===== src/rtl/mcb_memtest_engine_pkg.sv =====
// Shared definitions for the MCB pattern-test engine: command codes,
// FSM state encoding and the address-derived test pattern.
package memtest_pkg;

    localparam logic [2:0] INSTR_WR = 3'b000;
    localparam logic [2:0] INSTR_RD = 3'b001;

    typedef enum logic [2:0] {
        ST_IDLE,
        ST_WAIT_CAL,
        ST_WR_FILL,
        ST_WR_CMD,
        ST_RD_CMD,
        ST_RD_DATA,
        ST_DONE
    } state_t;

    // Pattern word for word index w: the index zero-extended, XOR the seed.
    // Callers truncate the result to their data width.
    function automatic logic [63:0] pattern(input logic [63:0] w, input logic [63:0] seed);
        return w ^ seed;
    endfunction

endpackage


===== src/rtl/mcb_memtest_engine_sync_rise.sv =====
// sync_rise: 2-FF synchroniser for a slow control level from another clock
// domain, followed by a one-cycle rising-edge pulse.
module sync_rise (
    input  logic i_clk,
    input  logic i_rst_n,
    input  logic i_async,
    output logic o_rise
);

    logic [2:0] r_sync;

    // Shift the level through two metastability flops and one history flop.
    // The flops reset to 1 so a level already high at reset release is not
    // mistaken for a fresh rising edge.
    always_ff @(posedge i_clk or negedge i_rst_n) begin
        if (!i_rst_n) begin
            r_sync <= '1;
        end else begin
            r_sync <= {r_sync[1:0], i_async};
        end
    end

    assign o_rise = r_sync[1] & ~r_sync[2];

endmodule


===== src/rtl/mcb_memtest_engine.sv =====
// mcb_memtest_engine: writes an address-derived pattern over a region of an
// MCB user port, reads it back, and reports mismatch count and first address.
module mcb_memtest_engine
    import memtest_pkg::*;
#(
    parameter int unsigned DATA_W     = 32,
    parameter int unsigned BL         = 16,
    parameter int unsigned ADDR_W     = 30,
    parameter int unsigned NUM_BURSTS = 1024,
    parameter logic [31:0] SEED       = 32'hA5A5_5A5A
) (
    input  logic                clk,
    input  logic                rst_n,
    input  logic                start,
    input  logic                calib_done,
    output logic                cmd_en,
    output logic [2:0]          cmd_instr,
    output logic [5:0]          cmd_bl,
    output logic [ADDR_W-1:0]   cmd_byte_addr,
    input  logic                cmd_full,
    output logic                wr_en,
    output logic [DATA_W-1:0]   wr_data,
    output logic [DATA_W/8-1:0] wr_mask,
    input  logic                wr_full,
    output logic                rd_en,
    input  logic [DATA_W-1:0]   rd_data,
    input  logic                rd_empty,
    output logic                busy,
    output logic                done,
    output logic                pass,
    output logic                aborted,
    output logic [7:0]          err_count,
    output logic [ADDR_W-1:0]   first_err_addr
);

    localparam int unsigned BYTES = DATA_W / 8;
    localparam int unsigned BW    = (NUM_BURSTS > 1) ? $clog2(NUM_BURSTS) : 1;
    localparam int unsigned WW    = $clog2(BL) + 1;
    localparam logic [BW-1:0] LAST_BURST = BW'(NUM_BURSTS - 1);
    localparam logic [WW-1:0] LAST_WORD  = WW'(BL - 1);

    state_t              r_state;
    state_t              w_next;
    logic [BW-1:0]       r_burst;
    logic [WW-1:0]       r_word;
    logic [7:0]          r_err_count;
    logic [ADDR_W-1:0]   r_first_err_addr;
    logic                r_aborted;
    logic                w_start_rise;
    logic                w_clear;
    logic                w_abort;
    logic                w_running;
    logic                w_mismatch;
    logic [63:0]         w_word_idx;
    logic [DATA_W-1:0]   w_pattern;

    sync_rise u_start_sync (
        .i_clk   (clk),
        .i_rst_n (rst_n),
        .i_async (start),
        .o_rise  (w_start_rise)
    );

    assign w_word_idx = 64'(r_burst) * 64'(BL) + 64'(r_word);
    assign w_pattern  = DATA_W'(pattern(w_word_idx, 64'(SEED)));
    assign w_running  = r_state inside {ST_WR_FILL, ST_WR_CMD, ST_RD_CMD, ST_RD_DATA};
    assign w_mismatch = rd_en && (rd_data != w_pattern);

    // State register.
    always_ff @(posedge clk or negedge rst_n) begin
        if (!rst_n) begin
            r_state <= ST_IDLE;
        end else begin
            r_state <= w_next;
        end
    end

    // Next state and FIFO/command strobes; calibration loss overrides all.
    always_comb begin
        w_next    = r_state;
        cmd_en    = 1'b0;
        cmd_instr = INSTR_WR;
        wr_en     = 1'b0;
        rd_en     = 1'b0;
        w_clear   = 1'b0;
        w_abort   = 1'b0;
        case (r_state)
            ST_IDLE, ST_DONE: begin
                if (w_start_rise) begin
                    w_clear = 1'b1;
                    w_next  = ST_WAIT_CAL;
                end
            end
            ST_WAIT_CAL: begin
                if (calib_done) w_next = ST_WR_FILL;
            end
            ST_WR_FILL: begin
                wr_en = !wr_full;
                if (wr_en && r_word == LAST_WORD) w_next = ST_WR_CMD;
            end
            ST_WR_CMD: begin
                cmd_en = !cmd_full;
                if (cmd_en) w_next = (r_burst == LAST_BURST) ? ST_RD_CMD : ST_WR_FILL;
            end
            ST_RD_CMD: begin
                cmd_instr = INSTR_RD;
                cmd_en    = !cmd_full;
                if (cmd_en) w_next = ST_RD_DATA;
            end
            ST_RD_DATA: begin
                rd_en = !rd_empty;
                if (rd_en && r_word == LAST_WORD)
                    w_next = (r_burst == LAST_BURST) ? ST_DONE : ST_RD_CMD;
            end
            default: w_next = ST_IDLE;
        endcase
        if (w_running && !calib_done) begin
            cmd_en  = 1'b0;
            wr_en   = 1'b0;
            rd_en   = 1'b0;
            w_abort = 1'b1;
            w_next  = ST_DONE;
        end
    end

    // Burst/word counters, saturating error tally, first-error address, abort flag.
    // The burst counter holds at the last burst at the end of the read phase
    // instead of wrapping.
    always_ff @(posedge clk or negedge rst_n) begin
        if (!rst_n) begin
            r_burst          <= '0;
            r_word           <= '0;
            r_err_count      <= '0;
            r_first_err_addr <= '0;
            r_aborted        <= 1'b0;
        end else if (w_clear) begin
            r_burst          <= '0;
            r_word           <= '0;
            r_err_count      <= '0;
            r_first_err_addr <= '0;
            r_aborted        <= 1'b0;
        end else begin
            if (w_abort) r_aborted <= 1'b1;
            if (wr_en || rd_en) r_word <= (r_word == LAST_WORD) ? '0 : r_word + 1'b1;
            if (cmd_en && r_state == ST_WR_CMD)
                r_burst <= (r_burst == LAST_BURST) ? '0 : r_burst + 1'b1;
            if (rd_en && r_word == LAST_WORD && r_burst != LAST_BURST)
                r_burst <= r_burst + 1'b1;
            if (w_mismatch) begin
                if (r_err_count != 8'hFF) r_err_count <= r_err_count + 8'd1;
                if (r_err_count == 8'd0) r_first_err_addr <= ADDR_W'(w_word_idx * 64'(BYTES));
            end
        end
    end

    assign cmd_bl         = 6'(BL - 1);
    assign cmd_byte_addr  = ADDR_W'(64'(r_burst) * 64'(BL * BYTES));
    assign wr_data        = (r_state == ST_WR_FILL) ? w_pattern : '0;
    assign wr_mask        = '0;
    assign busy           = (r_state != ST_IDLE) && (r_state != ST_DONE);
    assign done           = (r_state == ST_DONE);
    assign pass           = (r_state == ST_DONE) && (r_err_count == 8'd0) && !r_aborted;
    assign aborted        = r_aborted;
    assign err_count      = r_err_count;
    assign first_err_addr = r_first_err_addr;

endmodule

===== config.mk =====
export PLATFORM = ihp-sg13g2
export DESIGN_NAME = mcb_memtest_engine
export DESIGN_NICKNAME = d
export VERILOG_FILES = /design/src/rtl/mcb_memtest_engine_pkg.sv /design/src/rtl/mcb_memtest_engine_sync_rise.sv /design/src/rtl/mcb_memtest_engine.sv
export SDC_FILE = /design/constraint.sdc
export NUM_CORES = 1
export LEC_CHECK = 0
export BUFFER_PORTS_ARGS = -buffer_cell sg13g2_buf_4
export CAP_MARGIN = 20
export CORE_MARGIN = 35
export CORE_UTILIZATION = 25
export CTS_CLUSTER_SIZE = 4
export DETAILED_ROUTE_END_ITERATION = 6
export PLACE_DENSITY_LB_ADDON = 0.05
export SLEW_MARGIN = 10
export SYNTH_ARGS = -nofsm -noshare
export SYNTH_HDL_FRONTEND = slang
export SYNTH_SLANG_ARGS = --single-unit

===== constraint.sdc =====
create_clock -name clk -period 4.4 [get_ports clk]
set_input_delay 1.32 -clock clk [delete_from_list [all_inputs] [get_ports clk]]
set_output_delay 1.32 -clock clk [all_outputs]
set_load 0.01 [all_outputs]

Word level (Yosys, flattened, before mapping)
Cells that the tools add are included.

Equal/unequal tests: 18. Mux-type cells: 36. Add/sub/neg operators: 4. Reductions and logical operators: 31. Bitwise logic cells: 3.

Operators with widths (number): 2-to-1 mux 30 bit (3); 2-to-1 mux 10 bit (4); 2-to-1 mux 32 bit (1); inequality test 32 bit (1); 2-to-1 mux 3 bit (8); 2-to-1 mux 8 bit (3); case mux 3 bit (6 select lines) (1); inverter 8 -> 16 bit (1); adder 14 x 5 -> 15 bit (1); 2-to-1 mux 5 bit (3); 2-to-1 mux 1 bit (12); adder 10 x 1 -> 10 bit, second input constant (1); equality test 10 bit, second input constant (1); logical AND 1 bit (10); inequality test 10 bit, second input constant (1); nonzero test 2 bit (5); equality test 3 bit, second input constant (3); inequality test 3 bit, second input constant (3); adder 8 x 1 -> 8 bit, second input constant (1); logical NOT 8 bit (1); inequality test 8 bit, second input constant (1); equality test 3 x 2 -> 1 bit, second input constant (2); inequality test 3 x 1 -> 1 bit, second input constant (2); inequality test 3 x 2 -> 1 bit, second input constant (2); other kinds (14) (21).

Output and inout bits: 120. Logic and storage cells: 99. Input port bits: 39. Register bits: 60.

Depth between registers and ports, before layout
Gate-level depths: netlist of the first run.

Depth after elaboration: 8. Gate-level depth with buffers: 11. Mapped depth without buffers: 7.

Cells and area by module
A second synthesis of the first run with hierarchy kept.

Cells, all modules: 429. Area, all modules: 6040.0 sq um.

Modules (own cells, without submodules): mcb_memtest_engine (area an instance 5874.9 sq um, cells each 424, seq. area each 2057.5 sq um, instances 1); sync_rise (area an instance 165.1 sq um, cells each 5, seq. area each 147.0 sq um, instances 1).

Worst setup path after synthesis of the first run
No wires, ideal clock.

Kind: input -> output. From: in calib_done. To: out rd_en. Arrival: 1732 ps. Stages: 4. Slack: 1348 ps. Required time: 3080 ps. Cells stage by stage: nand2_1 > or3_1 > inv_1 > buf_1.

Cells in the longest elaborated chain, start to end: 3.

Ends and longest elaborated chain: start: declaration (line mcb_memtest_engine.sv:15) `input logic calib_done,`; logical NOT 1 bit (line mcb_memtest_engine.sv:117) `if (w_running && !calib_done) begin`; logical AND 1 bit (line mcb_memtest_engine.sv:117); 2-to-1 mux 1 bit (line mcb_memtest_engine.sv:117); end: declaration (line mcb_memtest_engine.sv:25) `output logic rd_en,`.

Every way passes these cells.

Worst setup path after layout of the first run
Ends and elaborated chain as after synthesis.

==> key figures, run 1 <==
Outcome
  • Status: completed

Drt
  • Drt initial violations: about 140
  • Drt pass-1 iters: 4
  • DRC viols: 0
  • WL Metal4: around 270 microns
  • Remaining antenna violation count: 0
  • DR vias/cell: 5.517
  • WL per Instance: 34.89 microns
  • WL Metal3: between 10000 and 15000 microns
  • Via count: 3167
  • DRT Metal2 WL: ~10000 microns
  • Final wirelength: around 20000 microns

Global route
  • Pin count of the biggest net entering global routing: 9
  • First-pass GRT wire length: roughly 29000 microns
  • Number of global-route vias before repair: 3472
  • GRT Resource Usage Total: between 4 and 5%
  • GRT overflow: 0
  • Initial antenna violation count: 0

Yosys
  • Sequential area share after synthesis: between 30% and 40%
  • Syn avg cell area: 13.89 sq um
  • Post-Syn Area: 6557 sq um
  • Yosys warning count: 1
  • Synth Register Bits: 45
  • Top FF cell, synth: dfrbpq_1
  • Post-synthesis cell type count: 38
  • Cells after Synth: 472

Worst setup path
  • Worst path required time: 3.08 ns
  • Crit path capture type: output pin
  • Critical Path AT: 1.93 ns
  • R2R cell count: 8
  • CP max FO: 6
  • Startpoint Class: input port
  • Crit path kind: input port to output pin

STA
  • Minimum clock period: 3.249 ns
  • Worst Tran Pin Value: 0.5636 ns
  • Max-fanout violation count: 0
  • RSZ-0062 raised after global routing: no
  • Worst Clk Skew: 0.004377 ns
  • Rel. slew slack: 77.52%
  • Setup TNS: 0 ns
  • Max Clock Freq: 0.3078 GHz
  • Setup ws final: 1.151 ns
  • Setup violations, final: 0
  • Hold Fails Final Rpt: 0
  • Pins Over Slew Limit: 0
  • Final Cycle Share: 73.83%

CTS
  • Root Driver: buf_8
  • Worst-skew pair later-pin latency: 0.18 ns
  • TritonCTS Sinks: 45
  • Post-CTS setup buffer count: 0
  • CTS Buffer Depth: 2
  • CTS tree: built
  • CTS Buf Count: 9
  • CTS H-tree lvls: 3
  • Hold-fix buffers, CTS: 0
  • Post-cts repair resize count: 0
  • Clk pin slew, worst setup/hold paths: 0.03 ns

Layout
  • Footprint of the multi-input gates: between 3000 and 4000 sq um
  • Most common cell after layout, fill and taps aside: buf_4
  • Most frequent cells in the layout: 102 x buf_4, 52 x tielo, 45 x dfrbpq_1
  • Nets@finish: between 600 and 700
  • Share of cells above drive strength 1: 21.43%
  • Area growth from synthesis to layout: 21.00%
  • Register area: 2205 sq um
  • Number of diodes: 0
  • Fillers: 1767

Die
  • I/O pins: roughly 160
  • Die Y: about 230 microns
  • Core area: 25680 sq um
  • Taps Inserted: 0
  • Row count: 42
  • Initial Util: 25.53%
  • Die width: 232.0 microns
  • Die ar.: between 50000 and 60000 sq um

Min path
  • Min-delay worst type: flip-flop to flip-flop
  • Hold Path Depth: 0

Run
  • Max_cap viols: 0

Placed design
  • Setup WS pre-CTS: between 1 and 1.5 ns
  • Buffers on Ports: 102
  • Hpwl dp: 17380 microns
  • Routability congestion estimate from global placement: 0.5724

Power
  • Leak Pwr: 1144 nW
  • Peak VDD IR: roughly 2.5 mV
  • Pwr/cell area: 195.3 nW/um^2
  • Pwr Total: 1.549 mW
[metal layers]
metal   part of all wire (%)  track usage (%)
Metal4                   1.3                0
Metal5                     0                0
Metal2                    49            10.88
Metal3                    50            8.911
[cell usage after synthesis, types with 3 or more instances]
library cell / number / area share [%]
buf_1: 74 / 8.2
or4_1: 3 / 0.66
inv_1: 20 / 1.7
a21o_1: 5 / 0.97
nand2b_1: 16 / 2.2
o21ai_1: 16 / 2.2
dfrbpq_1: 45 / 34
buf_8: 5 / 1.8
nor2b_1: 31 / 4.3
buf_2: 4 / 0.55
a221oi_1: 3 / 0.66
nor4_1: 11 / 1.8
and4_1: 5 / 1.1
nand2_1: 21 / 2.3
a22oi_1: 3 / 0.50
buf_4: 10 / 2.2
nand3_1: 17 / 2.4
xnor2_1: 14 / 3.1
nand4_1: 9 / 1.5
and2_1: 20 / 2.8
nor3_1: 13 / 1.8
mux2_2: 6 / 1.8
mux2_1: 24 / 6.6
a21oi_1: 23 / 3.2
xor2_1: 13 / 2.9
or2_1: 5 / 0.69
nor2_1: 41 / 4.5
[area by class of cell]
type | count | area share (%)
tie cells | 56 | 5.122
clock buffers | 9 | 2.676
multi-input cells | 309 | 41.44
repair buffers | 132 | 21.40
flip-flops and latches | 45 | 27.78
inverters | 20 | 1.372
clock inverters | 3 | 0.2058
[critical path: stages]
cell and delay (ns):
buf_4 0.08, nand2_1 0.09, or3_1 0.18, inv_1 0.12, buf_4 0.13
[through the flow]
| step | util [%] | cells | hold slack (ns) | instance area (sq um) |
|---|---|---|---|---|
| 2_1_floorplan | - | 526 | 0.1836 | 6949 |
| 3_3_place_gp | 30.01 | 562 | 0.1850 | 7706 |
| 3_5_place_dp | 30.01 | 562 | 0.1862 | 7706 |
| 4_1_cts | 30.90 | 574 | 0.1957 | 7934 |
| 5_1_grt | 30.90 | 574 | 0.2010 | 7934 |
| 6_report | 30.90 | 574 | 0.1938 | 7934 |
[cell families after synthesis]
group | after synthesis | share of synthesized area, %
compound gates | 50 | 7.525
xor+xnor | 27 | 5.977
buf+inv | 116 | 16.02
flops | 45 | 33.62
mux | 30 | 8.467
other cells | 2 | 0.2214
simple gates | 202 | 28.17
[report_power, final]
part | switching, mW | total [mW] | internal [mW]
clock | 0.110 | 0.264 | 0.152
sequential | 0.0532 | 0.696 | 0.643
combinational | 0.300 | 0.589 | 0.289
[path summary, 6_finish.rpt]
| kind | slack (ns) | from | endpoint |
|---|---|---|---|
| hold / removal | 0.19 | u_start_sync.r_sync[0] | u_start_sync.r_sync[1] |
| hold reg to reg | 0.19 | u_start_sync.r_sync[0] | u_start_sync.r_sync[1] |
| max in group asynchronous | 2.22 | rst_n | r_state[1] |
| setup reg to reg | 1.88 | r_burst[0] | first_err_addr[6] |
| setup / recovery | 1.15 | calib_done | rd_en |
| min in group asynchronous | 1.36 | rst_n | first_err_addr[13] |
[sequential cells by signal, indices dropped and copies added, names as in the netlist]
register / flops
first_err_addr: 15
r_burst: 10
r_word: 5
aborted: 1
r_state: 3
u_start_sync.r_sync: 3
err_count: 8
(Power assumes the default switching activity.)
==> inputs of run 2 (changes only) <==
==> constraint.sdc (replaced) <==
create_clock -name clk -period 3.15 [get_ports clk]
set_input_delay 0.945 -clock clk [delete_from_list [all_inputs] [get_ports clk]]
set_output_delay 0.945 -clock clk [all_outputs]
set_load 0.01 [all_outputs]
==> key figures, run 2 (synthesis results as in run 1) <==
Layout
  • Most common cell after layout, fill and taps aside: buf_4 (unchanged)
  • Most frequent cells in the layout: 102 x buf_4, 52 x tielo, 45 x dfrbpq_1 (unchanged)
  • Share of cells above drive strength 1: 21.39% (was 21.43%)
  • Nets@finish: 613 (was 612)
  • Area growth from synthesis to layout: 21.11% (was 21.00%)
  • Max reg flops: 15 (unchanged)
  • Number of diodes: 0 (unchanged)

STA
  • Setup violations, final: 0 (unchanged)
  • Hold Fails Final Rpt: 0 (unchanged)
  • Pins Over Slew Limit: 0 (unchanged)
  • Final Cycle Share: 82.86%
  • Worst Tran Pin Value: 0.4704 ns (was 0.5636 ns)
  • Worst Clk Skew: 0.003846 ns (was 0.004377 ns)
  • Max Clock Freq: 0.3831 GHz
  • RSZ-0062 raised after global routing: no (unchanged)
  • Setup TNS: 0 ns (unchanged)
  • Max-fanout violation count: 0 (unchanged)
  • Rel. slew slack: 81.24% (was 77.52%)
  • Minimum clock period: 2.610 ns
  • Min Hold Slack: 0.1968 ns (was 0.1938 ns)
  • Setup ws final: 0.5399 ns (was 1.151 ns)

CTS
  • CTS Buf Count: 9 (unchanged)
  • CTS Buffer Depth: 2 (unchanged)
  • CTS H-tree lvls: 3 (unchanged)
  • TritonCTS Sinks: 45 (unchanged)
  • Post-cts repair resize count: 0 (unchanged)
  • CTS tree: built (unchanged)
  • Hold-fix buffers, CTS: 0 (unchanged)
  • Clk pin slew, worst setup/hold paths: 0.03 ns (about the same)
  • Post-CTS setup buffer count: 0 (unchanged)
  • Root Driver: buf_8 (unchanged)
  • Worst-skew pair later-pin latency: 0.17 ns (was 0.18 ns)

Drt
  • Drt pass-1 iters: 4 (unchanged)
  • DR vias/cell: 5.570 (was 5.517)
  • Remaining antenna violation count: 0 (unchanged)
  • DRC viols: 0 (unchanged)
  • Final wirelength: 20320 microns (was 20030 microns)
  • Via count: 3203 (was 3167)
  • Drt initial violations: 111 (was 138)
  • DRT Metal2 WL: 9915 microns (was 9739 microns)
  • WL Metal4: 185 microns (was 270 microns)
  • WL per Instance: 35.34 microns (was 34.89 microns)
  • WL Metal3: 10220 microns (was 10020 microns)

Power
  • Peak VDD IR: 2.037 mV (was 2.507 mV)
  • Switching fraction of total power: 30.43% (was 29.92%)
  • Leak Pwr: 1146 nW (was 1144 nW)
  • Clock power frac: 17.4% (was 17.0%)
  • Logic gate share of total power: 38.3% (was 38.0%)
  • Pwr/cell area: 274.4 nW/um^2 (was 195.3 nW/um^2)
  • Sequential power share: 44.3% (was 44.9%)
  • Psw: 0.6631 mW (was 0.4635 mW)
  • Power Internal: 1.515 mW (was 1.085 mW)

Die
  • Taps Inserted: 0 (unchanged)
  • Core area: 25680 sq um (unchanged)
  • Die ar.: 53800 sq um (unchanged)
  • Die width: 232.0 microns (unchanged)
  • Row count: 42 (unchanged)
  • Initial Util: 25.53% (unchanged)
  • Die Y: 232.0 microns (unchanged)
  • I/O pins: 159 (unchanged)

Global route
  • Initial antenna violation count: 0 (unchanged)
  • GRT overflow: 0 (unchanged)
  • First-pass GRT wire length: 28890 microns (was 28600 microns)
  • Number of global-route vias before repair: 3482 (was 3472)
  • GRT Resource Usage Total: 4.940% (was 4.913%)
  • Pin count of the biggest net entering global routing: 9 (unchanged)

Worst setup path
  • Critical Path Max Stage Delay: 0.44 ns (was 0.18 ns)
  • Cell at the slowest stage of the critical path: nand3_1 (was or3_1)
  • Crit path capture type: output pin (unchanged)
  • CP max FO: 8 (was 6)
  • Critical Path AT: 1.67 ns (was 1.93 ns)
  • Critical path's top delay family: simple AND/OR/NAND/NOR gates (was buffers and inverters)
  • Buf+Inv Stages, Crit Path: 1 (was 3)
  • Startpoint Class: flip-flop (was input port)
  • Crit path kind: flip-flop to output pin (was input port to output pin)
  • Worst path required time: 2.20 ns (was 3.08 ns)
  • Critical-path cell list: nand3_1 > nor3_2 > nand2_1 > xnor2_1 > and2_1 > buf_4 (was buf_4 > nand2_1 > or3_1 > inv_1 > buf_4)

Placed design
  • Hpwl dp: 17430 microns (was 17380 microns)
  • Setup WS pre-CTS: 0.5127 ns (was 1.017 ns)
  • Buffers on Ports: 102 (unchanged)
  • Routability congestion estimate from global placement: 0.5684 (was 0.5724)

Outcome
  • Status: completed (unchanged)

Min path
  • Min-delay worst type: flip-flop to flip-flop (unchanged)

Run
  • Max_cap viols: 0 (unchanged)
run 2: power groups by stage:
stage | sequential [mW] | combinational (mW) | clock (mW)
after floorplan | 0.950 | 0.521 | 0
after global placement | 0.975 | 0.857 | 0
after detailed placement | 0.974 | 0.856 | 0
after CTS | 0.967 | 0.859 | 0.392
after global routing | 0.978 | 0.933 | 0.413
final | 0.966 | 0.835 | 0.378
run 2: area by class of cell:
type,instances,area [sq um]
fill,1768,17740
multi-input combinational,309,3288
sequential,45,2205
timing repair buffer,133,1706
tie,56,406.4
clock buffer,9,212.3
inverter,20,108.9
clock inverter,3,16.33
run 2: metrics by stage:
step                      cells  instance area (sq um)  power, mW  utilization, %
after global placement      563                   7713      1.832           30.03
after floorplan             526                   6949      1.472               -
after global routing        575                   7942      2.324           30.92
final                       575                   7942      2.179           30.92
after detailed placement    563                   7713      1.830           30.03
after CTS                   575                   7942      2.219           30.92
run 2: final timing paths:
check                                            start                     end  slack (ns)  cells after the start
worst max-delay path                         r_word[4]             wr_data[13]        0.54                      6
worst min-delay path            u_start_sync.r_sync[0]  u_start_sync.r_sync[1]        0.20                      0
worst max register to register               r_word[4]       first_err_addr[8]        0.86                      8
worst min register to register  u_start_sync.r_sync[0]  u_start_sync.r_sync[1]        0.20                      0
max in group asynchronous                        rst_n              r_state[2]        1.60                      3
min in group asynchronous                        rst_n            err_count[2]        0.97                      1
run 2: layer usage:
layer | GRT usage, % | part of all wire, % | up-vias
Metal1 | - | - | 1685
Metal3 | 9.018 | 50 | 33
Metal2 | 10.87 | 49 | 1485
Metal4 | 0 | 0.91 | 0
Metal5 | 0 | 0 | -
run 2: worst register-to-register path, stage by stage, from the launching register on:
cell and delay (ns):
dfrbpq_1 0.27, nand3_1 0.44, nor2_2 0.26, xor2_1 0.16, a221oi_1 0.13, or4_1 0.27, o21ai_1 0.17, buf_1 0.26
mux2_1 0.21
==> inputs of run 3 (changes only) <==
==> constraint.sdc (replaced) <==
create_clock -name clk -period 2.7 [get_ports clk]
set_input_delay 0.81 -clock clk [delete_from_list [all_inputs] [get_ports clk]]
set_output_delay 0.81 -clock clk [all_outputs]
set_load 0.01 [all_outputs]
==> key figures, run 3 (synthesis results as in run 1) <==
Outcome
  • Status: completed (unchanged)

Layout
  • Area growth from synthesis to layout: 21.69% (was 21.11%)
  • Share of cells above drive strength 1: 21.38% (was 21.39%)
  • Number of diodes: 0 (unchanged)
  • Nets@finish: 618 (was 613)
  • Most frequent cells in the layout: 102 x buf_4, 52 x tielo, 45 x dfrbpq_1 (unchanged)
  • Most common cell after layout, fill and taps aside: buf_4 (unchanged)
  • Max reg flops: 15 (unchanged)

CTS
  • Hold-fix buffers, CTS: 0 (unchanged)
  • TritonCTS Sinks: 45 (unchanged)
  • Post-CTS setup buffer count: 0 (unchanged)
  • Post-cts repair resize count: 0 (unchanged)
  • Worst-skew pair later-pin latency: 0.18 ns (was 0.17 ns)
  • CTS Buf Count: 9 (unchanged)
  • Clk pin slew, worst setup/hold paths: 0.03 ns (about the same)
  • CTS Buffer Depth: 2 (unchanged)
  • CTS H-tree lvls: 3 (unchanged)
  • CTS tree: built (unchanged)
  • Root Driver: buf_8 (unchanged)

Placed design
  • Routability congestion estimate from global placement: 0.5751 (was 0.5684)
  • Hpwl dp: 17600 microns (was 17430 microns)
  • Buffers on Ports: 102 (unchanged)
  • Setup WS pre-CTS: 0.2427 ns (was 0.5127 ns)

Global route
  • GRT Resource Usage Total: 4.989% (was 4.940%)
  • Pin count of the biggest net entering global routing: 9 (unchanged)
  • GRT overflow: 0 (unchanged)
  • First-pass GRT wire length: 29240 microns (was 28890 microns)
  • Initial antenna violation count: 0 (unchanged)
  • Number of global-route vias before repair: 3534 (was 3482)

Worst setup path
  • Worst path required time: 1.89 ns (was 2.20 ns)
  • Critical Path Max Stage Delay: 0.31 ns (was 0.44 ns)
  • Critical Path AT: 1.50 ns (was 1.67 ns)
  • Crit path kind: flip-flop to output pin (unchanged)
  • CP max FO: 7 (was 8)
  • Startpoint Class: flip-flop (unchanged)
  • Cell at the slowest stage of the critical path: nand3_1 (unchanged)
  • Crit path capture type: output pin (unchanged)
  • Critical-path cell list: nand3_1 > buf_1 > or2_1 > xnor2_1 > and2_1 > buf_4 (was nand3_1 > nor3_2 > nand2_1 > xnor2_1 > and2_1 > buf_4)

Power
  • Leak Pwr: 1145 nW (was 1146 nW)
  • Peak VDD IR: 5.209 mV (was 2.037 mV)
  • Pwr/cell area: 319.3 nW/um^2 (was 274.4 nW/um^2)

STA
  • Worst Tran Pin Value: 0.4140 ns (was 0.4704 ns)
  • Pins Over Slew Limit: 0 (unchanged)
  • Max-fanout violation count: 0 (unchanged)
  • Max Clock Freq: 0.4335 GHz
  • Hold Fails Final Rpt: 0 (unchanged)
  • Minimum clock period: 2.307 ns
  • RSZ-0062 raised after global routing: no (unchanged)
  • Setup TNS: 0 ns (unchanged)
  • Worst Clk Skew: 0.005624 ns (was 0.003846 ns)
  • Setup violations, final: 0 (unchanged)
  • Final Cycle Share: 85.43%
  • Rel. slew slack: 83.49% (was 81.24%)
  • Setup ws final: 0.3934 ns (was 0.5399 ns)

Drt
  • Via count: 3191 (was 3203)
  • Drt pass-1 iters: 4 (unchanged)
  • Final wirelength: 20470 microns (was 20320 microns)
  • Drt initial violations: 124 (was 111)
  • DRC viols: 0 (unchanged)
  • DR vias/cell: 5.502 (was 5.570)
  • WL per Instance: 35.28 microns (was 35.34 microns)
  • Remaining antenna violation count: 0 (unchanged)

Die
  • Taps Inserted: 0 (unchanged)
  • Core area: 25680 sq um (unchanged)
  • I/O pins: 159 (unchanged)
  • Row count: 42 (unchanged)
  • Die Y: 232.0 microns (unchanged)
  • Die width: 232.0 microns (unchanged)
  • Initial Util: 25.53% (unchanged)
  • Die ar.: 53800 sq um (unchanged)

Run
  • Max_cap viols: 0 (unchanged)

Min path
  • Min-delay worst type: flip-flop to flip-flop (unchanged)
[run 3: cell count changes in the layout (fill, tap and decap cells not counted)]
| cell | previous run | this run |
|---|---|---|
| buf_1 | 31 | 35 |
| buf_2 | 0 | 1 |
[run 3: final cells by class]
type | instances | area [sq um]
Clock inverter | 3 | 16.33
Fill cell | 1761 | 17700
Tie cell | 56 | 406.4
Multi-Input combinational cell | 309 | 3288
Timing Repair Buffer | 138 | 1744
Inverter | 20 | 108.9
Clock buffer | 9 | 212.3
Sequential cell | 45 | 2205
[run 3: final timing paths]
path / start / endpoint / slack (ns) / cells past startpoint
worst max register to register: r_word[4] / first_err_addr[9] / 0.59 / 9
worst max-delay path: r_word[4] / wr_data[7] / 0.39 / 6
min in group asynchronous: rst_n / err_count[3] / 0.83 / 1
worst min register to register: u_start_sync.r_sync[0] / u_start_sync.r_sync[1] / 0.19 / 0
max in group asynchronous: rst_n / r_word[1] / 1.38 / 3
worst min-delay path: u_start_sync.r_sync[0] / u_start_sync.r_sync[1] / 0.19 / 0
[run 3: worst max-delay path, delay by kind of cell, from the launching register on]
kind,cells,cell delay (ns)
xor+xnor,1,0.18
buf+inv,2,0.26
flops,1,0.26
simple gates,3,0.62
[run 3: power breakdown]
group,internal (mW),total [mW],switching [mW]
Sequential,1.05,1.13,0.0816
Combinational,0.475,0.980,0.504
Clock,0.249,0.440,0.190
Total,1.77,2.55,0.776
[run 3: per-layer routing]
layer   GRT usage [%]  wire length, microns  vias to the layer above
Metal1              -                     -                     1699
Metal2          11.18                 10060                     1468
Metal3          8.917                 10190                       24
Metal4        0.03152                   213                        0
Metal5              0                     0                        -
[run 3: stage by stage]
step	instance area (sq um)	hold WS, ns	utilization [%]	std cells	power (mW)
after floorplan	6949	0.1836	-	526	1.717
after global placement	7751	0.1850	30.18	568	2.140
after detailed placement	7751	0.1861	30.18	568	2.140
after CTS	7980	0.1957	31.07	580	2.586
after global routing	7980	0.2011	31.07	580	2.709
final	7980	0.1940	31.07	580	2.548
